$ cat src/rtl/disp_pkg.sv
// Shared 7-segment glyphs and hex decode table for the scan counter display.
// Bit order: bit7..bit1 = segments a..g, bit0 = dp; all active-high.
package disp_pkg;

  localparam logic [7:0] SEG_BLANK = 8'h00;
  localparam logic [7:0] SEG_r     = 8'b0000_1010;
  localparam logic [7:0] SEG_u     = 8'b0011_1000;
  localparam logic [7:0] SEG_n     = 8'b0010_1010;
  localparam logic [7:0] SEG_H     = 8'b0110_1110;
  localparam logic [7:0] SEG_L     = 8'b0001_1100;
  localparam logic [7:0] SEG_t     = 8'b0001_1110;

  function automatic logic [7:0] hex_to_seg(input logic [3:0] nib);
    case (nib)
      4'h0:    return 8'b1111_1100;
      4'h1:    return 8'b0110_0000;
      4'h2:    return 8'b1101_1010;
      4'h3:    return 8'b1111_0010;
      4'h4:    return 8'b0110_0110;
      4'h5:    return 8'b1011_0110;
      4'h6:    return 8'b1011_1110;
      4'h7:    return 8'b1110_0000;
      4'h8:    return 8'b1111_1110;
      4'h9:    return 8'b1111_0110;
      4'hA:    return 8'b1110_1110;
      4'hB:    return 8'b0011_1110;
      4'hC:    return 8'b1001_1100;
      4'hD:    return 8'b0111_1010;
      4'hE:    return 8'b1001_1110;
      default: return 8'b1000_1110;
    endcase
  endfunction

  // Status word occupies the three leftmost digits: "run" or "HLt".
  function automatic logic [7:0] status_char(input int idx, input logic halt);
    case (idx)
      0:       return halt ? SEG_H : SEG_r;
      1:       return halt ? SEG_L : SEG_u;
      default: return halt ? SEG_t : SEG_n;
    endcase
  endfunction

endpackage

$ cat src/rtl/seg7_hex_dec.sv
// Combinational hex nibble to 7-segment decoder (dp always off).
module seg7_hex_dec
  import disp_pkg::*;
(
  input  logic [3:0] nib,
  output logic [7:0] seg
);

  assign seg = hex_to_seg(nib);

endmodule

$ cat src/rtl/scan_counter_display.sv
// Halt-gated cycle counter with a time-multiplexed multi-bank 7-segment readout.
// Optional build macro ZERO_BLANK_EN enables leading-zero suppression of counter digits.
module scan_counter_display
  import disp_pkg::*;
#(
  parameter int CNT_W    = 32,
  parameter int BANKS    = 2,
  parameter int DPB      = 4,
  parameter int SCAN_DIV = 1,
  parameter int NIB_OFS  = 0
) (
  input  logic                   clock,
  input  logic                   reset,
  input  logic                   halting,
  input  logic                   clear,
  output logic [CNT_W-1:0]       count,
  output logic                   ovf,
  output logic [8*BANKS-1:0]     seg,
  output logic [BANKS*DPB-1:0]   led_sel
);

  localparam int ND     = BANKS * DPB;
  localparam int SLOT_W = (DPB > 1) ? $clog2(DPB) : 1;
  localparam int PRE_W  = (SCAN_DIV > 1) ? $clog2(SCAN_DIV) : 1;

  logic [CNT_W-1:0]   count_reg;
  logic               ovf_reg;
  logic [PRE_W-1:0]   pre_reg;
  logic [SLOT_W-1:0]  slot_reg;
  logic [SLOT_W-1:0]  slot_next;
  logic               disp_en_reg;
  logic [8*BANKS-1:0] seg_reg;
  logic [8*BANKS-1:0] seg_next;
  logic [ND-1:0]      led_reg;
  logic [ND-1:0]      led_next;
  logic               scan_tick;
  logic [3:0]         digit_nib [ND];
  logic [ND-1:0]      digit_blank;

  always_ff @(posedge clock) begin
    if (reset) begin
      count_reg <= '0;
      ovf_reg   <= 1'b0;
    end else if (clear) begin
      count_reg <= '0;
      ovf_reg   <= 1'b0;
    end else if (!halting) begin
      count_reg <= count_reg + CNT_W'(1);
      if (&count_reg) ovf_reg <= 1'b1;
    end
  end

  assign scan_tick = disp_en_reg && (pre_reg == PRE_W'(SCAN_DIV - 1));
  assign slot_next = (slot_reg == SLOT_W'(DPB - 1)) ? '0 : slot_reg + SLOT_W'(1);

  // Select and segments load together on the scan tick, so they never skew.
  always_ff @(posedge clock) begin
    if (reset) begin
      pre_reg     <= '0;
      slot_reg    <= '0;
      disp_en_reg <= 1'b0;
      seg_reg     <= '0;
      led_reg     <= '1;
    end else begin
      disp_en_reg <= 1'b1;
      if (scan_tick) begin
        pre_reg  <= '0;
        slot_reg <= slot_next;
        seg_reg  <= seg_next;
        led_reg  <= led_next;
      end else if (disp_en_reg) begin
        pre_reg <= pre_reg + PRE_W'(1);
      end
    end
  end

  genvar gi;
  generate
    for (gi = 0; gi < ND; gi++) begin : g_digit
      if (gi < 3) begin : g_status
        assign digit_nib[gi]   = 4'h0;
        assign digit_blank[gi] = 1'b0;
      end else begin : g_counter
        assign digit_nib[gi] = count_reg[4*(ND-1-gi+NIB_OFS) +: 4];
        if (gi == ND - 1) begin : g_lsd
          assign digit_blank[gi] = 1'b0;
        end else begin : g_upper
`ifdef ZERO_BLANK_EN
          // Blank when this digit and every more-significant displayed digit is zero.
          localparam int TOP = 4*(ND-3+NIB_OFS) - 1;
          assign digit_blank[gi] = (count_reg[TOP : 4*(ND-1-gi+NIB_OFS)] == '0);
`else
          assign digit_blank[gi] = 1'b0;
`endif
        end
      end
    end

    for (gi = 0; gi < BANKS; gi++) begin : g_bank
      logic [3:0] nib_sel;
      logic [7:0] dec_seg;
      logic [7:0] char_sel;
      logic       use_char;
      logic       blank_sel;

      always_comb begin
        nib_sel   = 4'h0;
        char_sel  = SEG_BLANK;
        use_char  = 1'b0;
        blank_sel = 1'b0;
        for (int s = 0; s < DPB; s++) begin
          if (slot_next == SLOT_W'(s)) begin
            nib_sel   = digit_nib[gi*DPB + s];
            blank_sel = digit_blank[gi*DPB + s];
            if (gi*DPB + s < 3) begin
              use_char = 1'b1;
              char_sel = status_char(gi*DPB + s, halting);
            end
          end
        end
      end

      seg7_hex_dec u_dec (
        .nib (nib_sel),
        .seg (dec_seg)
      );

      assign seg_next[8*gi +: 8]    = use_char ? char_sel : (blank_sel ? SEG_BLANK : dec_seg);
      assign led_next[gi*DPB +: DPB] = ~(DPB'(1) << slot_next);
    end
  endgenerate

  assign count   = count_reg;
  assign ovf     = ovf_reg;
  assign seg     = seg_reg;
  assign led_sel = led_reg;

endmodule

$ cat config.mk
export PLATFORM = ihp-sg13g2
export DESIGN_NAME = scan_counter_display
export DESIGN_NICKNAME = d
export VERILOG_FILES = /design/src/rtl/disp_pkg.sv /design/src/rtl/seg7_hex_dec.sv /design/src/rtl/scan_counter_display.sv
export SDC_FILE = /design/constraint.sdc
export NUM_CORES = 1
export LEC_CHECK = 0
export ABC_AREA = 0
export ABC_CLOCK_PERIOD_IN_PS = 2300
export BUFFER_PORTS_ARGS = -buffer_cell sg13g2_buf_2
export CAP_MARGIN = 10
export CORE_ASPECT_RATIO = 0.8
export CORE_MARGIN = 20
export CORE_UTILIZATION = 45
export DETAILED_ROUTE_END_ITERATION = 10
export PLACE_DENSITY = 0.75
export REMOVE_ABC_BUFFERS = 1
export SLEW_MARGIN = 20
export SYNTH_ARGS = -nofsm -noshare
export SYNTH_HDL_FRONTEND = slang
export SYNTH_SLANG_ARGS = --single-unit
$ cat constraint.sdc
create_clock -name clock -period 2.3 [get_ports clock]
set_input_delay 0.69 -clock clock [delete_from_list [all_inputs] [get_ports clock]]
set_output_delay 0.69 -clock clock [all_outputs]
set_load 0.03 [all_outputs]
$ cat ihp-sg13g2_excerpts/config.mk
# Excerpt of ihp-sg13g2/config.mk
# A value set with ?= is a default, which the design's own settings replace.
export DONT_USE_CELLS += \
sg13g2_lgcp_1 \
sg13g2_sighold \
sg13g2_slgcp_1 \
sg13g2_dfrbp_2
export CORE_MARGIN ?= 17.5
export PLACE_DENSITY ?= 0.65
export MIN_ROUTING_LAYER    ?= Metal2
export MAX_ROUTING_LAYER    ?= Metal5
$ cat ihp-sg13g2_excerpts/tech.lef
# Excerpt of ihp-sg13g2/lef/sg13g2_tech.lef
LAYER Metal1
  TYPE ROUTING ;
  DIRECTION HORIZONTAL ;
  PITCH 0.42 ;
  WIDTH 0.16 ;
END Metal1
LAYER Metal2
  TYPE ROUTING ;
  DIRECTION VERTICAL ;
  PITCH 0.48 ;
  WIDTH 0.20 ;
END Metal2
LAYER Metal3
  TYPE ROUTING ;
  DIRECTION HORIZONTAL ;
  PITCH 0.42 ;
  WIDTH 0.20 ;
END Metal3
LAYER Metal4
  TYPE ROUTING ;
  DIRECTION VERTICAL ;
  PITCH 0.48 ;
  WIDTH 0.20 ;
END Metal4
LAYER Metal5
  TYPE ROUTING ;
  DIRECTION HORIZONTAL ;
  PITCH 0.42 ;
  WIDTH 0.20 ;
END Metal5
# Excerpt of ihp-sg13g2/lef/sg13g2_stdcell.lef
SITE CoreSite
  CLASS CORE ;
  SIZE 0.48 BY 3.78 ;
END CoreSite
$ cat ihp-sg13g2_excerpts/setRC.tcl
# Excerpt of ihp-sg13g2/setRC.tcl
# kohm/um and pF/um, for estimates until the routed wires are extracted.
set_layer_rc -layer Metal2 -resistance 2.53519E-03 -capacitance 1.69121E-04
set_layer_rc -layer Metal3 -resistance 1.54329E-03 -capacitance 1.82832E-04
set_layer_rc -layer Metal4 -resistance 6.31424E-04 -capacitance 1.66454E-04
set_layer_rc -layer Metal5 -resistance 6.84051E-04 -capacitance 8.57431E-05
set_wire_rc -signal -resistance 2.07259E-03 -capacitance 1.73072E-04
set_wire_rc -clock -resistance 2.48603E-03 -capacitance 1.44812E-04
$ cat ihp-sg13g2_excerpts/cells.lib
/* An excerpt, not the whole library; the values are those that the flow read. Cells: for some kinds
   of gate, the type with the most instances after synthesis (run 1). It also covers part of the
   worst setup path after layout (run 1). Delay tables are given for some arcs of that path. Of an
   arc's conditions, only those that set its delay on the path are kept. The other tables are
   samples, cut to their first index points. Everything else is left out. */
/* ihp-sg13g2/lib/sg13g2_stdcell_typ_1p20V_25C.lib */
library (sg13g2_stdcell_typ_1p20V_25C) {
  delay_model : table_lookup;
  capacitive_load_unit (1,pf);
  leakage_power_unit : "1pW";
  time_unit : "1ns";
  voltage_unit : "1V";
  nom_temperature : 25;
  nom_voltage : 1.2;
  operating_conditions (sg13g2_stdcell_typ_1p20V_25C) {
    process : 1;
    temperature : 25;
    voltage : 1.2;
  }
  lu_table_template (TIMING_DELAY_7x7ds1) {
    variable_1 : input_net_transition;
    variable_2 : total_output_net_capacitance;
  }
  power_lut_template (passive_POWER_7x1ds1) {
    variable_1 : input_transition_time;
  }
  cell (sg13g2_buf_1) {
    area : 7.2576;
    pin (X) {
      direction : "output";
      function : "A";
      max_capacitance : 0.3;
      timing () {
        related_pin : "A";
        timing_sense : positive_unate;
        timing_type : combinational;
        cell_rise (TIMING_DELAY_7x7ds1) {
          index_1 ("0.0186, 0.0966, 0.174, 0.3294, 0.6408, 1.263, 2.5074");
          index_2 ("0.001, 0.0234, 0.039, 0.0648, 0.108, 0.18, 0.3");
          values ( \
            "0.0497009, 0.115315, 0.158891, 0.230819, 0.350969, 0.551218, 0.884669", \
            "0.0829743, 0.149228, 0.192875, 0.26469, 0.385024, 0.585176, 0.91895", \
            "0.103788, 0.170779, 0.214343, 0.286279, 0.406452, 0.606907, 0.940268", \
            "0.132908, 0.202704, 0.246186, 0.317797, 0.437829, 0.63809, 0.971759", \
            "0.172056, 0.249008, 0.292117, 0.363637, 0.483223, 0.683356, 1.01661", \
            "0.224761, 0.315172, 0.358203, 0.429152, 0.5489, 0.747993, 1.08054", \
            "0.295565, 0.406667, 0.45348, 0.525325, 0.64542, 0.845755, 1.1786" \
          );
        }
      }
    }
    pin (A) {
      direction : "input";
      capacitance : 0.00226339;
    }
  }
  cell (sg13g2_dfrbpq_1) {
    area : 48.9888;
    cell_leakage_power : 510.516;
    pin (Q) {
      direction : "output";
      function : "IQ";
      max_capacitance : 0.3;
    }
    pin (CLK) {
      direction : "input";
      capacitance : 0.00276968;
      internal_power () {
        rise_power (passive_POWER_7x1ds1) {
          index_1 ("0.0186, 0.0966, 0.174");
          values ( \
            "0.0110468, 0.0106605, 0.0106869" \
          );
        }
      }
    }
    pin (D) {
      direction : "input";
      capacitance : 0.00141962;
    }
    pin (RESET_B) {
      direction : "input";
      capacitance : 0.00508666;
    }
    ff (IQ,IQN) {
      clear : "RESET_B'";
      clocked_on : "CLK";
      next_state : "D";
    }
  }
  cell (sg13g2_nor2_1) {
    area : 7.2576;
    cell_leakage_power : 82.9235;
    pin (Y) {
      direction : "output";
      function : "!(A+B)";
      max_capacitance : 0.3;
    }
    pin (A) {
      direction : "input";
      capacitance : 0.00304068;
    }
    pin (B) {
      direction : "input";
      capacitance : 0.00291906;
    }
  }
  cell (sg13g2_nor4_2) {
    area : 21.7728;
    pin (Y) {
      direction : "output";
      function : "!(A+B+C+D)";
      max_capacitance : 0.6;
      timing () {
        related_pin : "B";
        timing_sense : negative_unate;
        timing_type : combinational;
        cell_rise (TIMING_DELAY_7x7ds1) {
          index_1 ("0.0186, 0.0966, 0.174, 0.3294, 0.6408, 1.263, 2.5074");
          index_2 ("0.001, 0.0468, 0.078, 0.1296, 0.216, 0.36, 0.6");
          values ( \
            "0.106402, 0.381209, 0.565723, 0.870422, 1.38039, 2.23012, 3.64633", \
            "0.131772, 0.407908, 0.592791, 0.898184, 1.40872, 2.25888, 3.6756", \
            "0.148284, 0.429142, 0.614416, 0.91995, 1.43094, 2.28123, 3.69725", \
            "0.171035, 0.469407, 0.655678, 0.961455, 1.47611, 2.32276, 3.73989", \
            "0.198486, 0.541047, 0.735455, 1.04524, 1.55715, 2.40812, 3.82583", \
            "0.229612, 0.652975, 0.869757, 1.19948, 1.724, 2.5772, 3.99471", \
            "0.283305, 0.82364, 1.08197, 1.45514, 2.02385, 2.90841, 4.33699" \
          );
        }
      }
    }
    pin (A) {
      direction : "input";
      capacitance : 0.00575888;
    }
    pin (B) {
      direction : "input";
      capacitance : 0.00571716;
    }
    pin (C) {
      direction : "input";
      capacitance : 0.00567206;
    }
    pin (D) {
      direction : "input";
      capacitance : 0.00553397;
    }
  }
  cell (sg13g2_o21ai_1) {
    area : 9.072;
    cell_leakage_power : 126.64;
    pin (Y) {
      direction : "output";
      function : "!((A1+A2)*B1)";
      max_capacitance : 0.3;
    }
    pin (A1) {
      direction : "input";
      capacitance : 0.00337155;
    }
    pin (A2) {
      direction : "input";
      capacitance : 0.0033406;
    }
    pin (B1) {
      direction : "input";
      capacitance : 0.00320963;
    }
  }
  cell (sg13g2_xor2_1) {
    area : 14.5152;
    pin (X) {
      direction : "output";
      function : "(A^B)";
      max_capacitance : 0.3;
      timing () {
        related_pin : "B";
        timing_sense : positive_unate;
        timing_type : combinational;
        when : "!A";
        cell_fall (TIMING_DELAY_7x7ds1) {
          index_1 ("0.0186, 0.0966, 0.174, 0.3294, 0.6408, 1.263, 2.5074");
          index_2 ("0.001, 0.0234, 0.039, 0.0648, 0.108, 0.18, 0.3");
          values ( \
            "0.0809645, 0.141876, 0.177067, 0.234528, 0.330408, 0.490294, 0.756544", \
            "0.112178, 0.174534, 0.210026, 0.267472, 0.363279, 0.522967, 0.78912", \
            "0.133433, 0.197358, 0.233275, 0.290774, 0.386687, 0.546587, 0.812502", \
            "0.163567, 0.230612, 0.266597, 0.324382, 0.420676, 0.5805, 0.846538", \
            "0.203263, 0.277128, 0.313833, 0.37142, 0.467291, 0.6271, 0.893498", \
            "0.253888, 0.337879, 0.376417, 0.43392, 0.530161, 0.689753, 0.955462", \
            "0.313236, 0.417072, 0.460775, 0.52154, 0.618794, 0.779204, 1.04564" \
          );
        }
      }
    }
    pin (A) {
      direction : "input";
      capacitance : 0.00574527;
    }
    pin (B) {
      direction : "input";
      capacitance : 0.00513561;
    }
  }
}
Yosys cells after proc, flatten, opt, wreduce, memory -nomap -nowiden. Memories as Yosys holds them, arrays and structs flattened. A register that Yosys moved wholly into a read port is not among the register bits. Cells that the tools add are included.

$add $sub $neg: 3. Eq/ne operators: 4. Shift operators: 1. Muxes and demuxes: 17. Bitwise gates (word level): 3. Reductions and logical operators: 5.

Operators by type and width (count): AND reduction 33 bit (1); adder 32 x 1 -> 32 bit, second input constant (1); two-way mux 8 bit (3); two-way mux 4 bit (5); two-way mux 7 bit (2); two-way mux 6 bit (2); == test 2 bit, second input constant (3); two-way mux 1 bit (4); NOT 4 bit (1); OR reduction 2 bit (2); << shifter 1 x 2 -> 4 bit, first input constant (1); adder 2 x 1 -> 2 bit, second input constant (1); == test 2 x 1 -> 1 bit, second input constant (1); zero test 2 bit (1); two-way mux 2 bit (1); NOT 1 bit (2); adder 1 bit, second input constant (1); logical AND 1 bit (1).

Bits in registers: 61. Bits in read-only memories: 224. Input port bits: 4. Word-level logic and storage cells: 42. Memories kept: 2.

Memory list: (name not given) (depth 16, width 7, read ports 1, clocked after Yosys merged registers in 0, write ports 0, RTL line disp_pkg.sv:14) `case (nib)`; (name not given) (depth 16, width 7, read ports 1, clocked after Yosys merged registers in 1, write ports 0, RTL line disp_pkg.sv:14).

Logic depth before layout (Yosys ltp). Gate-level depths: netlist (run 1).

Word-level depth: 7. Depth in mapped cells: 7. Gate-level depth less buffers: 5.

Hierarchy. From an unflattened synthesis (run 1), not the netlist that was laid out.

Cell total of the unflattened synthesis: 351. Area total of the unflattened synthesis: 5783.9 sq um.

Modules (own cells, without submodules): scan_counter_display (times used 1, cells each 283, area each 5036.7 sq um, seq. area each 2792.4 sq um); seg7_hex_dec (times used 2, cells each 34, area each 373.6 sq um, seq. area each 0.0 sq um).

Least setup slack after synthesis (run 1). No wires, ideal clock.

Path kind: input to register. Start: input halting. End: register count_reg[30], in the netlist count[30]. Data arrival time: 1742 ps. Slack: 431 ps. Stages: 6. Buffers on the path: 1. Cell sequence: nand3b_1 -> nor4_2 -> nand4_1 -> buf_2 -> or3_1 -> a21oi_1.

RTL lines: from (decl) (RTL line scan_counter_display.sv:14) `input logic halting,`; to (signal assigned) (RTL line scan_counter_display.sv:48) `count_reg <= count_reg + CNT_W'(1);`; to (decl) (RTL line scan_counter_display.sv:26) `logic [CNT_W-1:0] count_reg;`.

Cells and area after synthesis (run 1), for the excerpt's cell types.
Instances and area: dfrbpq_1 (count 55, area of all instances 2694.4 sq um); nor2_1 (count 46, area of all instances 333.8 sq um); o21ai_1 (count 32, area of all instances 290.3 sq um); buf_1 (count 27, area of all instances 196.0 sq um); xor2_1 (count 20, area of all instances 290.3 sq um); nor4_2 (count 2, area of all instances 43.5 sq um); types not in the excerpt (23) (count 161, area of all instances 1696.4 sq um); all cells (count 343, area of all instances 5544.7 sq um).

Slew, load and delay along the final worst setup path (run 1). Extracted parasitics: loads include the wires, and delays are computed at the effective capacitance, not at the whole load.

Path kind: input to register. Input arrival: 0.6900 ns.

Arcs: buf_2 (timing arc A->X, transitions fall->fall, input wire delay 0.0001 ns, input slew 0.0001 ns, load 0.0228 pF, cell delay 0.0815 ns); nand3b_1 (timing arc A_N->Y, transitions fall->fall, input wire delay 0.0001 ns, input slew 0.0462 ns, load 0.0100 pF, cell delay 0.1424 ns); nor4_2 (timing arc B->Y, transitions fall->rise, input wire delay 0.0001 ns, input slew 0.1116 ns, load 0.0153 pF, cell delay 0.2215 ns); buf_1 (timing arc A->X, transitions rise->rise, input wire delay 0.0002 ns, input slew 0.1863 ns, load 0.0208 pF, cell delay 0.1654 ns); buf_1 (timing arc A->X, transitions rise->rise, input wire delay 0.0002 ns, input slew 0.0938 ns, load 0.0205 pF, cell delay 0.1392 ns); buf_1 (timing arc A->X, transitions rise->rise, input wire delay 0.0001 ns, input slew 0.0913 ns, load 0.0257 pF, cell delay 0.1532 ns); nand4_1 (timing arc B->Y, transitions rise->fall, input wire delay 0.0004 ns, input slew 0.1112 ns, load 0.0065 pF, cell delay 0.1460 ns); xor2_1 (timing arc B->X, transitions fall->fall, input wire delay 0.0001 ns, input slew 0.1161 ns, load 0.0048 pF, cell delay 0.1282 ns); nor2_1 (timing arc B->Y, transitions fall->rise, input wire delay 0.0000 ns, input slew 0.0637 ns, load 0.0028 pF, cell delay 0.0596 ns).

Data arrival time: 1.9284 ns. Required time: 2.4184 ns. Slack: 0.4899 ns.

==> results of run 1 <==
final cells by class:
class,instances,area [um2]
timing repair buffer,88,746
fill,666,5090
tie,57,414
sequential,55,2690
clock inverter,1,5.44
clock buffer,9,131
multi-input combinational,245,2560
inverter,12,65.3
per-stage QoR:
| stage | power, mW | setup TNS [ns] | instance area, um2 | worst slack, ns |
|---|---|---|---|---|
| 2_1_floorplan | 1.42 | -0.0176 | 5730 | -0.00353 |
| 3_3_place_gp | 1.46 | 0 | 6480 | 0.306 |
| 3_5_place_dp | 1.46 | 0 | 6480 | 0.231 |
| 4_1_cts | 1.80 | 0 | 6610 | 0.480 |
| 5_1_grt | 1.85 | 0 | 6610 | 0.372 |
| 6_report | 1.79 | 0 | 6610 | 0.490 |
where the power goes:
| group | total, mW | switching [mW] | internal (mW) |
|---|---|---|---|
| logic | 0.122 | 0.0744 | 0.0471 |
| registers | 1.32 | 0.0135 | 1.31 |
| clock network | 0.351 | 0.205 | 0.146 |
| total | 1.79 | 0.293 | 1.50 |
cell families after synthesis:
| group | Yosys count | share of synthesized area [%] |
|---|---|---|
| AND/OR/NAND/NOR | 146 | 23.2 |
| AO/OA/AOI/OAI | 62 | 11.0 |
| multiplexers | 6 | 3.76 |
| other | 2 | 0.262 |
| XOR/XNOR | 31 | 8.12 |
| flip-flops | 55 | 48.6 |
| buffers and inverters | 41 | 5.04 |
worst register-to-register path, stage by stage (launching register included):
cell	delay, ns
dfrbpq_1	0.27
nand3b_1	0.16
nor4_2	0.22
buf_1	0.17
buf_1	0.14
buf_1	0.15
nand4_1	0.15
xor2_1	0.13
nor2_1	0.06
synthesized netlist by cell type, types with 5 or more instances:
library cell / n / area (um2)
a21o_1: 5 / 63.5
a21oi_1: 18 / 163
a221oi_1: 5 / 72.6
and2_1: 5 / 45.4
buf_1: 27 / 196
dfrbpq_1: 55 / 2690
inv_1: 12 / 65.3
mux4_1: 5 / 191
nand2_1: 25 / 181
nand2b_1: 8 / 72.6
nand3_1: 18 / 163
nand4_1: 13 / 142
nor2_1: 46 / 334
nor2b_1: 8 / 72.6
nor3_1: 8 / 72.6
o21ai_1: 32 / 290
or3_1: 7 / 88.9
xnor2_1: 11 / 160
xor2_1: 20 / 290
routing by layer:
layer   vias to the layer above  GRT usage, %  part of all wire [%]
Metal5                        -             0                     0
Metal4                        0             0                  0.95
Metal3                       25          11.0                    46
Metal2                     1136          15.1                    53
Metal1                     1408             -                     -
how the worst max path moves through the flow:
stage	startpoint	endpoint	slack (ns)
2_1_floorplan	halting	count[27]$_SDFFE_PP0N_	-0.004
4_1_cts	halting	count[23]$_SDFFE_PP0N_	0.48
6_report	halting	count[23]$_SDFFE_PP0N_	0.49
3_5_place_dp	halting	count[23]$_SDFFE_PP0N_	0.23
3_3_place_gp	halting	count[21]$_SDFFE_PP0N_	0.31
5_1_grt	halting	count[23]$_SDFFE_PP0N_	0.37
==> metrics.txt, run 1 <==
outcome finished, final reports clean; syn avg cell area 16.2 um2; CP max FO 6; worst-case reg-to-reg path depth 8; P&R area growth vs syn 19.2%; Metal3 wire len 4.90 mm; Crit path top cell by count buf_1; worst hold path endpoint pre_reg$_SDFFE_PP0P_; crit path cell chain buf_2 > nand3b_1 > nor4_2 > buf_1 > buf_1 > buf_1 > nand4_1 > xor2_1 > nor2_1; Critical Path RT ~2.4 ns; ant diodes 0; register area share after synthesis 48.6%; cts bufs inserted 9; Main synth FF type dfrbpq_1; post-DP HPWL between 8 and 9 mm; Data arrival, critical path 1.93 ns; drt drc 0; TritonRoute pass-1 iters 4; unrepaired setup endpoints after global routing false; r2r setup slk 0.74 ns; Mapped Cells ~340; crit path launch type primary input; CTS H-tree depth 3; port bufs 58; first-pass GRT wire length 16.9 mm; flops & latches, synth 55; initial antenna violation count 0; Remaining Overflow, GRT 0; non-filler cells, final 467; share of cells above drive strength 1 15.0%; leak pwr 341 nW; die height roughly 140 um; largest buffer count on any clock path 2; # setup viols final 0; synthesized area approximately 0.0055 mm2; Placeable Area 0.0117 mm2; total of max-cap violations 0; post-cts resize count 0; Netlist cell types 29; crit-path leading delay family simple AND/OR/NAND/NOR gates; I/O pins 61; Hold Crit Depth 1; Min-Delay Path Class register to register; Hold Violations, Final 0; chip width 164 um; largest net degree at the start of global routing 9; Crit-path slowest cell nor4_2; commonest non-fill, non-tap cell in the layout buf_2; Power Dens Cells ~270 mW/mm2; wire per inst 23.0 um; Worst setup EP type register; Clk pin slew, worst setup/hold paths 0.05 ns; Core Util, Final 56.5%; CP Buf/Inv Count 4; TritonCTS clock tree built; Max Fclk 552 MHz; NumNets Final 472; clk sink count 55; # Post-CTS Setup Buffers 0; Slew Viols, Final 0; VDD IR max approximately 0.0064 V; n_taps 0; worst r2r src count[1]$_SDFFE_PP0N_; via/cell ratio 5.50; GRT Total Usage 6.43%; Hold WS between 0.2 and 0.3 ns; Die Area 0.0229 mm2; DRT antenna net count 0; Site Rows 25; DR vias 2,569; First DRT Iteration DRCs 98; max-fanout violation count 0; CP Class primary input to register; Max-slew headroom 87.6%; endpoint of the worst-slack reg-to-reg timing path count[23]$_SDFFE_PP0N_; Slew @ Worst Pin 0.312 ns; CTS Hold Buffers Added 0; WL Metal2 5.72 mm; fin crit period 1.81 ns; Final period util 78.7%; Root Buffer buf_4; number of global-route vias before repair about 2,700; Metal4 wire length 102 um; slowest stage delay, CP 0.22 ns; CP Depth 9; most frequent cells in the layout 59 x buf_2, 55 x dfrbpq_1, 55 x tiehi; clock latency on the worst-skew pair 0.24 ns; synthesis warning total 2; placed insts 457; number of flip-flops in the largest register 32; Starting Density 47.4%; Placer Congestion 0.523; Worst Clk Skew a little over 0.006 ns; worst hold start disp_en_reg$_DFF_P_; Total Routed Length 10.7 mm
Power figures use the tool's default switching activity.
==> inputs of run 2 (changes only) <==
--- a/config.mk
+++ b/config.mk
@@ -6,7 +6,7 @@
 export NUM_CORES = 1
 export LEC_CHECK = 0
 export ABC_AREA = 0
-export ABC_CLOCK_PERIOD_IN_PS = 2300
+export ABC_CLOCK_PERIOD_IN_PS = 1800
 export BUFFER_PORTS_ARGS = -buffer_cell sg13g2_buf_2
 export CAP_MARGIN = 10
 export CORE_ASPECT_RATIO = 0.8
==> constraint.sdc (replaced) <==
create_clock -name clock -period 1.8 [get_ports clock]
set_input_delay 0.54 -clock clock [delete_from_list [all_inputs] [get_ports clock]]
set_output_delay 0.54 -clock clock [all_outputs]
set_load 0.03 [all_outputs]
==> run 2 against run 1 <==
  * Setup slack lost 0.22 ns
  * Critical endpoint is now count[13]$_SDFFE_PP0N_
  * Utilization grew 0.077 points
  * Combinational power grew 29%
  * Highest routed layer unchanged
  * Global-route usage shrank 0.36 points
  * Cell count grew 0.21%
  * Cell area grew 0.14%
==> metrics.txt, run 2 (same netlist as run 1, synthesis figures left out) <==
slowest stage delay, CP approximately 0.19 ns; most frequent cells in the layout 60 x buf_2, 55 x dfrbpq_1, 55 x tiehi; Placeable Area 0.0117 mm2; CP Class primary input to register; DRT antenna net count 0; First DRT Iteration DRCs around 140; Setup Slack @ Placement 0.0512 ns; # Post-CTS Setup Buffers 0; Core Util, Final 56.6%; CP max FO 8; leak pwr 339 nW; r2r setup slk about 0.36 ns; crit-path leading delay family simple AND/OR/NAND/NOR gates; DR vias around 2,600; port bufs between 50 and 60; CP Buf/Inv Count 3; Remaining Overflow, GRT 0; clk sink count 55; post-DP HPWL 8.34 mm; Layout fillers 674; Max-slew headroom 87.7%; max-fanout violation count 0; P&R area growth vs syn 19.4%; GRT Total Usage 6.07%; wire per inst around 22 um; total power draw ~2.3 mW; Min-Delay Path Class register to register; Max Fclk approximately 650 MHz; Total Routed Length 10.4 mm; die height 139 um; Power Dens Cells 345 mW/mm2; fin crit period 1.53 ns; via/cell ratio 5.56; number of flip-flops in the largest register 32; final setup margin 0.269 ns; Worst Clk Skew 0.00892 ns; ant diodes 0; TritonRoute pass-1 iters 4; I/O pins 61; share of cells above drive strength 1 15.2%; Clk pin slew, worst setup/hold paths 0.05 ns; CTS H-tree depth 3; crit path launch type primary input; Data arrival, critical path 1.64 ns; Starting Density a little under half; # setup viols final 0; first-pass GRT wire length approximately 16 mm; Placer Congestion 0.528; outcome finished, final reports clean; cts bufs inserted 9; n_taps 0; initial antenna violation count 0; drt drc 0; Crit path top cell by count buf_1; Site Rows 25; Crit-path slowest cell nor4_2; commonest non-fill, non-tap cell in the layout buf_2; Die Area about 0.023 mm2; largest net degree at the start of global routing 9; largest buffer count on any clock path 2; unrepaired setup endpoints after global routing false; crit path cell chain buf_2 > nand3b_1 > nor4_2 > buf_1 > buf_1 > nand4_1 > xor2_1 > nor2_1; CTS Hold Buffers Added 0; Final period util 85.0%; clock latency on the worst-skew pair 0.24 ns; VDD IR max 0.00481 V; Slew @ Worst Pin between 0.3 and 0.4 ns; total of max-cap violations 0; Slew Viols, Final 0; chip width roughly 160 um; NumNets Final 473; number of global-route vias before repair 2,582; Critical Path RT 1.91 ns; Root Buffer buf_4; TritonCTS clock tree built; post-cts resize count 0; Worst setup EP type register; Hold Violations, Final 0
-- run 2: cell count changes in the layout (fill, tap and decap cells not counted), sizes merged --
cell / change
buf: +1
-- run 2: path summary, 6_finish.rpt --
| kind | startpoint | to | cells after the start |
|---|---|---|---|
| setup / recovery | halting | count[13]$_SDFFE_PP0N_ | 8 |
| hold / removal | disp_en_reg$_DFF_P_ | pre_reg$_SDFFE_PP0P_ | 1 |
| hold reg to reg | disp_en_reg$_DFF_P_ | pre_reg$_SDFFE_PP0P_ | 1 |
| setup reg to reg | slot_reg[0]$_SDFFE_PP0P_ | seg[14]$_SDFFE_PP0P_ | 6 |
-- run 2: power by group --
group	switching, mW	internal, mW
clock network	0.255	0.186
registers	0.0170	1.67
logic	0.0957	0.0614
total	0.368	1.92
-- run 2: per-layer routing --
layer | share of wire, % | wire length, um | global-route usage (%) | vias to the layer above
Metal1 | - | - | - | 1412
Metal2 | 52 | 5370 | 14.4 | 1145
Metal3 | 46 | 4790 | 10.3 | 44
Metal4 | 2.4 | 245 | 0 | 0
Metal5 | 0 | 0 | 0 | -
-- run 2: metrics by stage --
| step | hold slack, ns | setup TNS [ns] | std cells | area [um2] |
|---|---|---|---|---|
| 6_report | 0.276 | 0 | 468 | 6620 |
| 5_1_grt | 0.292 | 0 | 468 | 6620 |
| 4_1_cts | 0.278 | 0 | 468 | 6620 |
| 3_5_place_dp | 0.263 | 0 | 458 | 6480 |
| 3_3_place_gp | 0.254 | 0 | 458 | 6480 |
| 2_1_floorplan | 0.243 | -2.12 | 369 | 5730 |
-- run 2: worst register-to-register path, delay by kind of cell (launching register included) --
family          cells  stage delay (ns)
compound gates      2             0.25
buf+inv             1             0.16
mux                 1             0.40
xor+xnor            1             0.08
flops               1             0.35
simple gates        1             0.09
-- run 2: layout make-up --
class | instances | area, um2 | share of cell area, %
tie | 57 | 414 | 6.25
clock inverter | 1 | 5.44 | 0.0822
sequential | 55 | 2690 | 40.7
multi-input combinational | 245 | 2560 | 38.6
inverter | 12 | 65.3 | 0.987
timing repair buffer | 89 | 755 | 11.4
clock buffer | 9 | 131 | 1.97
==> inputs of run 3 (changes only) <==
--- a/config.mk
+++ b/config.mk
@@ -9,11 +9,14 @@
 export ABC_CLOCK_PERIOD_IN_PS = 1800
 export BUFFER_PORTS_ARGS = -buffer_cell sg13g2_buf_2
 export CAP_MARGIN = 10
+export CELL_PAD_IN_SITES_DETAIL_PLACEMENT = 1
+export CELL_PAD_IN_SITES_GLOBAL_PLACEMENT = 1
 export CORE_ASPECT_RATIO = 0.8
 export CORE_MARGIN = 20
-export CORE_UTILIZATION = 45
+export CORE_UTILIZATION = 44
 export DETAILED_ROUTE_END_ITERATION = 10
-export PLACE_DENSITY = 0.75
+export MAX_ROUTING_LAYER = Metal4
+export PLACE_DENSITY = 0.89
 export REMOVE_ABC_BUFFERS = 1
 export SLEW_MARGIN = 20
 export SYNTH_ARGS = -nofsm -noshare
==> run 3 against run 2 <==
  * Hold slack better by 0.0045 ns
  * Die area grew 1.7%
  * Sequential power hardly changed
  * Critical path depth did not move
  * Via count rose by 2.2%
  * Utilization fell by 0.74 points
  * Sequential cell count unchanged
  * Clock power is 1% higher
  * First-iteration DRC count is 26% higher
  * Cell area down 0.16%
  * Register-to-register slack got worse by 0.12 ns
  * Critical endpoint unchanged
==> metrics.txt, run 3 (same netlist as run 1, synthesis figures left out) <==
r2r setup slk 0.24 ns; DRT antenna net count 0; First DRT Iteration DRCs 171; slowest stage delay, CP 0.22 ns; CP max FO 8; Total Routed Length 11.5 mm; GRT Total Usage 9.34%; crit path launch type primary input; Slew @ Worst Pin approximately 0.29 ns; fin crit period 1.56 ns; worst r2r src count[9]$_SDFFE_PP0N_; number of global-route vias before repair 2,775; Power Dens Cells 347 mW/mm2; Hold WS 0.280 ns; Setup crit end count[13]$_SDFFE_PP0N_; Metal3 wire len 5.02 mm; # setup viols final 0; chip width 166 um; final setup margin between 0.2 and 0.25 ns; Remaining Overflow, GRT 0; TritonRoute pass-1 iters 4; Crit-path slowest cell nor4_2; CTS Hold Buffers Added 0; ant diodes 0; Starting Density 46.8%; Final period util 86.8%; unrepaired setup endpoints after global routing false; I/O pins 61; drt drc 0; Placeable Area roughly 0.012 mm2; largest buffer count on any clock path 2; Placer Congestion 0.631; via/cell ratio approximately 5.7; port bufs 58; TritonCTS clock tree built; Worst setup EP type register; Clk pin slew, worst setup/hold paths 0.05 ns; Min-Delay Path Class register to register; initial antenna violation count 0; worst setup path start halting; Crit path top cell by count buf_1; VDD IR max 0.00561 V; Setup Slack @ Placement 0.00237 ns; endpoint of the worst-slack reg-to-reg timing path ovf$_SDFFE_PP0P_; die height between 100 and 150 um; post-cts resize count 0; NumNets Final 471; crit path cell chain buf_2 > nand3b_1 > nor4_2 > buf_1 > buf_1 > nand4_1 > xor2_1 > nor2_1; Root Buffer buf_4; P&R area growth vs syn 19.2%; Die Area 0.0232 mm2; largest net degree at the start of global routing 9; number of flip-flops in the largest register 32; CTS H-tree depth 3; commonest non-fill, non-tap cell in the layout buf_2; DR vias around 2,700; cts bufs inserted 9; Critical Path RT between 1.5 and 2 ns; Slew Viols, Final 0; Metal4 wire length 233 um; leak pwr 307 nW; first-pass GRT wire length 18.0 mm; most frequent cells in the layout 58 x buf_2, 55 x dfrbpq_1, 55 x tiehi; Max Fclk 640 MHz; total power draw roughly 2.3 mW; Max-slew headroom 88.2%; Data arrival, critical path 1.68 ns; Site Rows 25; max-fanout violation count 0; clk sink count between 50 and 60; # Post-CTS Setup Buffers 0; WL Metal2 6.26 mm; wire per inst about 25 um; Worst Clk Skew 0.00696 ns; post-DP HPWL 9.14 mm; worst-case reg-to-reg path depth 6; share of cells above drive strength 1 15.0%; Hold Violations, Final 0; total of max-cap violations 0; CP Class primary input to register; outcome finished, final reports clean; n_taps 0; clock latency on the worst-skew pair 0.24 ns
-- run 3: cell types whose count changed in the layout (fill, tap and decap cells not counted), sizes merged --
cell	before	now
buf	98	96
-- run 3: routing by layer --
layer	track usage [%]	part of all wire, %	up-vias
Metal2	16.9	54	1220
Metal1	-	-	1402
Metal3	10.7	44	37
Metal5	-	0	-
Metal4	0.0968	2.0	0
-- run 3: how the worst min path moves through the flow --
| stage | startpoint | endpoint | slack (ns) | depth (start not counted) |
|---|---|---|---|---|
| after floorplan | disp_en_reg$_DFF_P_ | pre_reg$_SDFFE_PP0P_ | 0.24 | 1 |
| after global placement | disp_en_reg$_DFF_P_ | pre_reg$_SDFFE_PP0P_ | 0.26 | 1 |
| after global routing | disp_en_reg$_DFF_P_ | pre_reg$_SDFFE_PP0P_ | 0.30 | 1 |
| after CTS | disp_en_reg$_DFF_P_ | pre_reg$_SDFFE_PP0P_ | 0.28 | 1 |
| after detailed placement | disp_en_reg$_DFF_P_ | pre_reg$_SDFFE_PP0P_ | 0.27 | 1 |
| final | disp_en_reg$_DFF_P_ | pre_reg$_SDFFE_PP0P_ | 0.28 | 1 |
-- run 3: per-stage QoR --
stage,setup TNS [ns],cell area (um2),std cells,utilization [%]
6_report,0,6610,466,55.8
5_1_grt,0,6610,466,55.8
4_1_cts,0,6610,466,55.8
3_5_place_dp,0,6470,456,54.7
3_3_place_gp,0,6470,456,54.7
2_1_floorplan,-2.12,5730,369,-
-- run 3: area by class of cell --
class / count / area, um2
timing repair buffer: 87 / 744
inverter: 12 / 65.3
tie: 57 / 414
sequential: 55 / 2690
clock buffer: 9 / 131
clock inverter: 1 / 5.44
multi-input combinational: 245 / 2560
fill: 819 / 5230
-- run 3: critical path: cells and delay by family --
| kind | cells | cell delay (ns) |
|---|---|---|
| XOR/XNOR | 1 | 0.14 |
| AND/OR/NAND/NOR | 4 | 0.60 |
| buffers and inverters | 3 | 0.41 |
-- run 3: power by group --
group	total [mW]	switching (mW)	internal (mW)
Clock	0.447	0.260	0.186
Combinational	0.159	0.0980	0.0611
Sequential	1.69	0.0169	1.67
Total	2.29	0.375	1.92
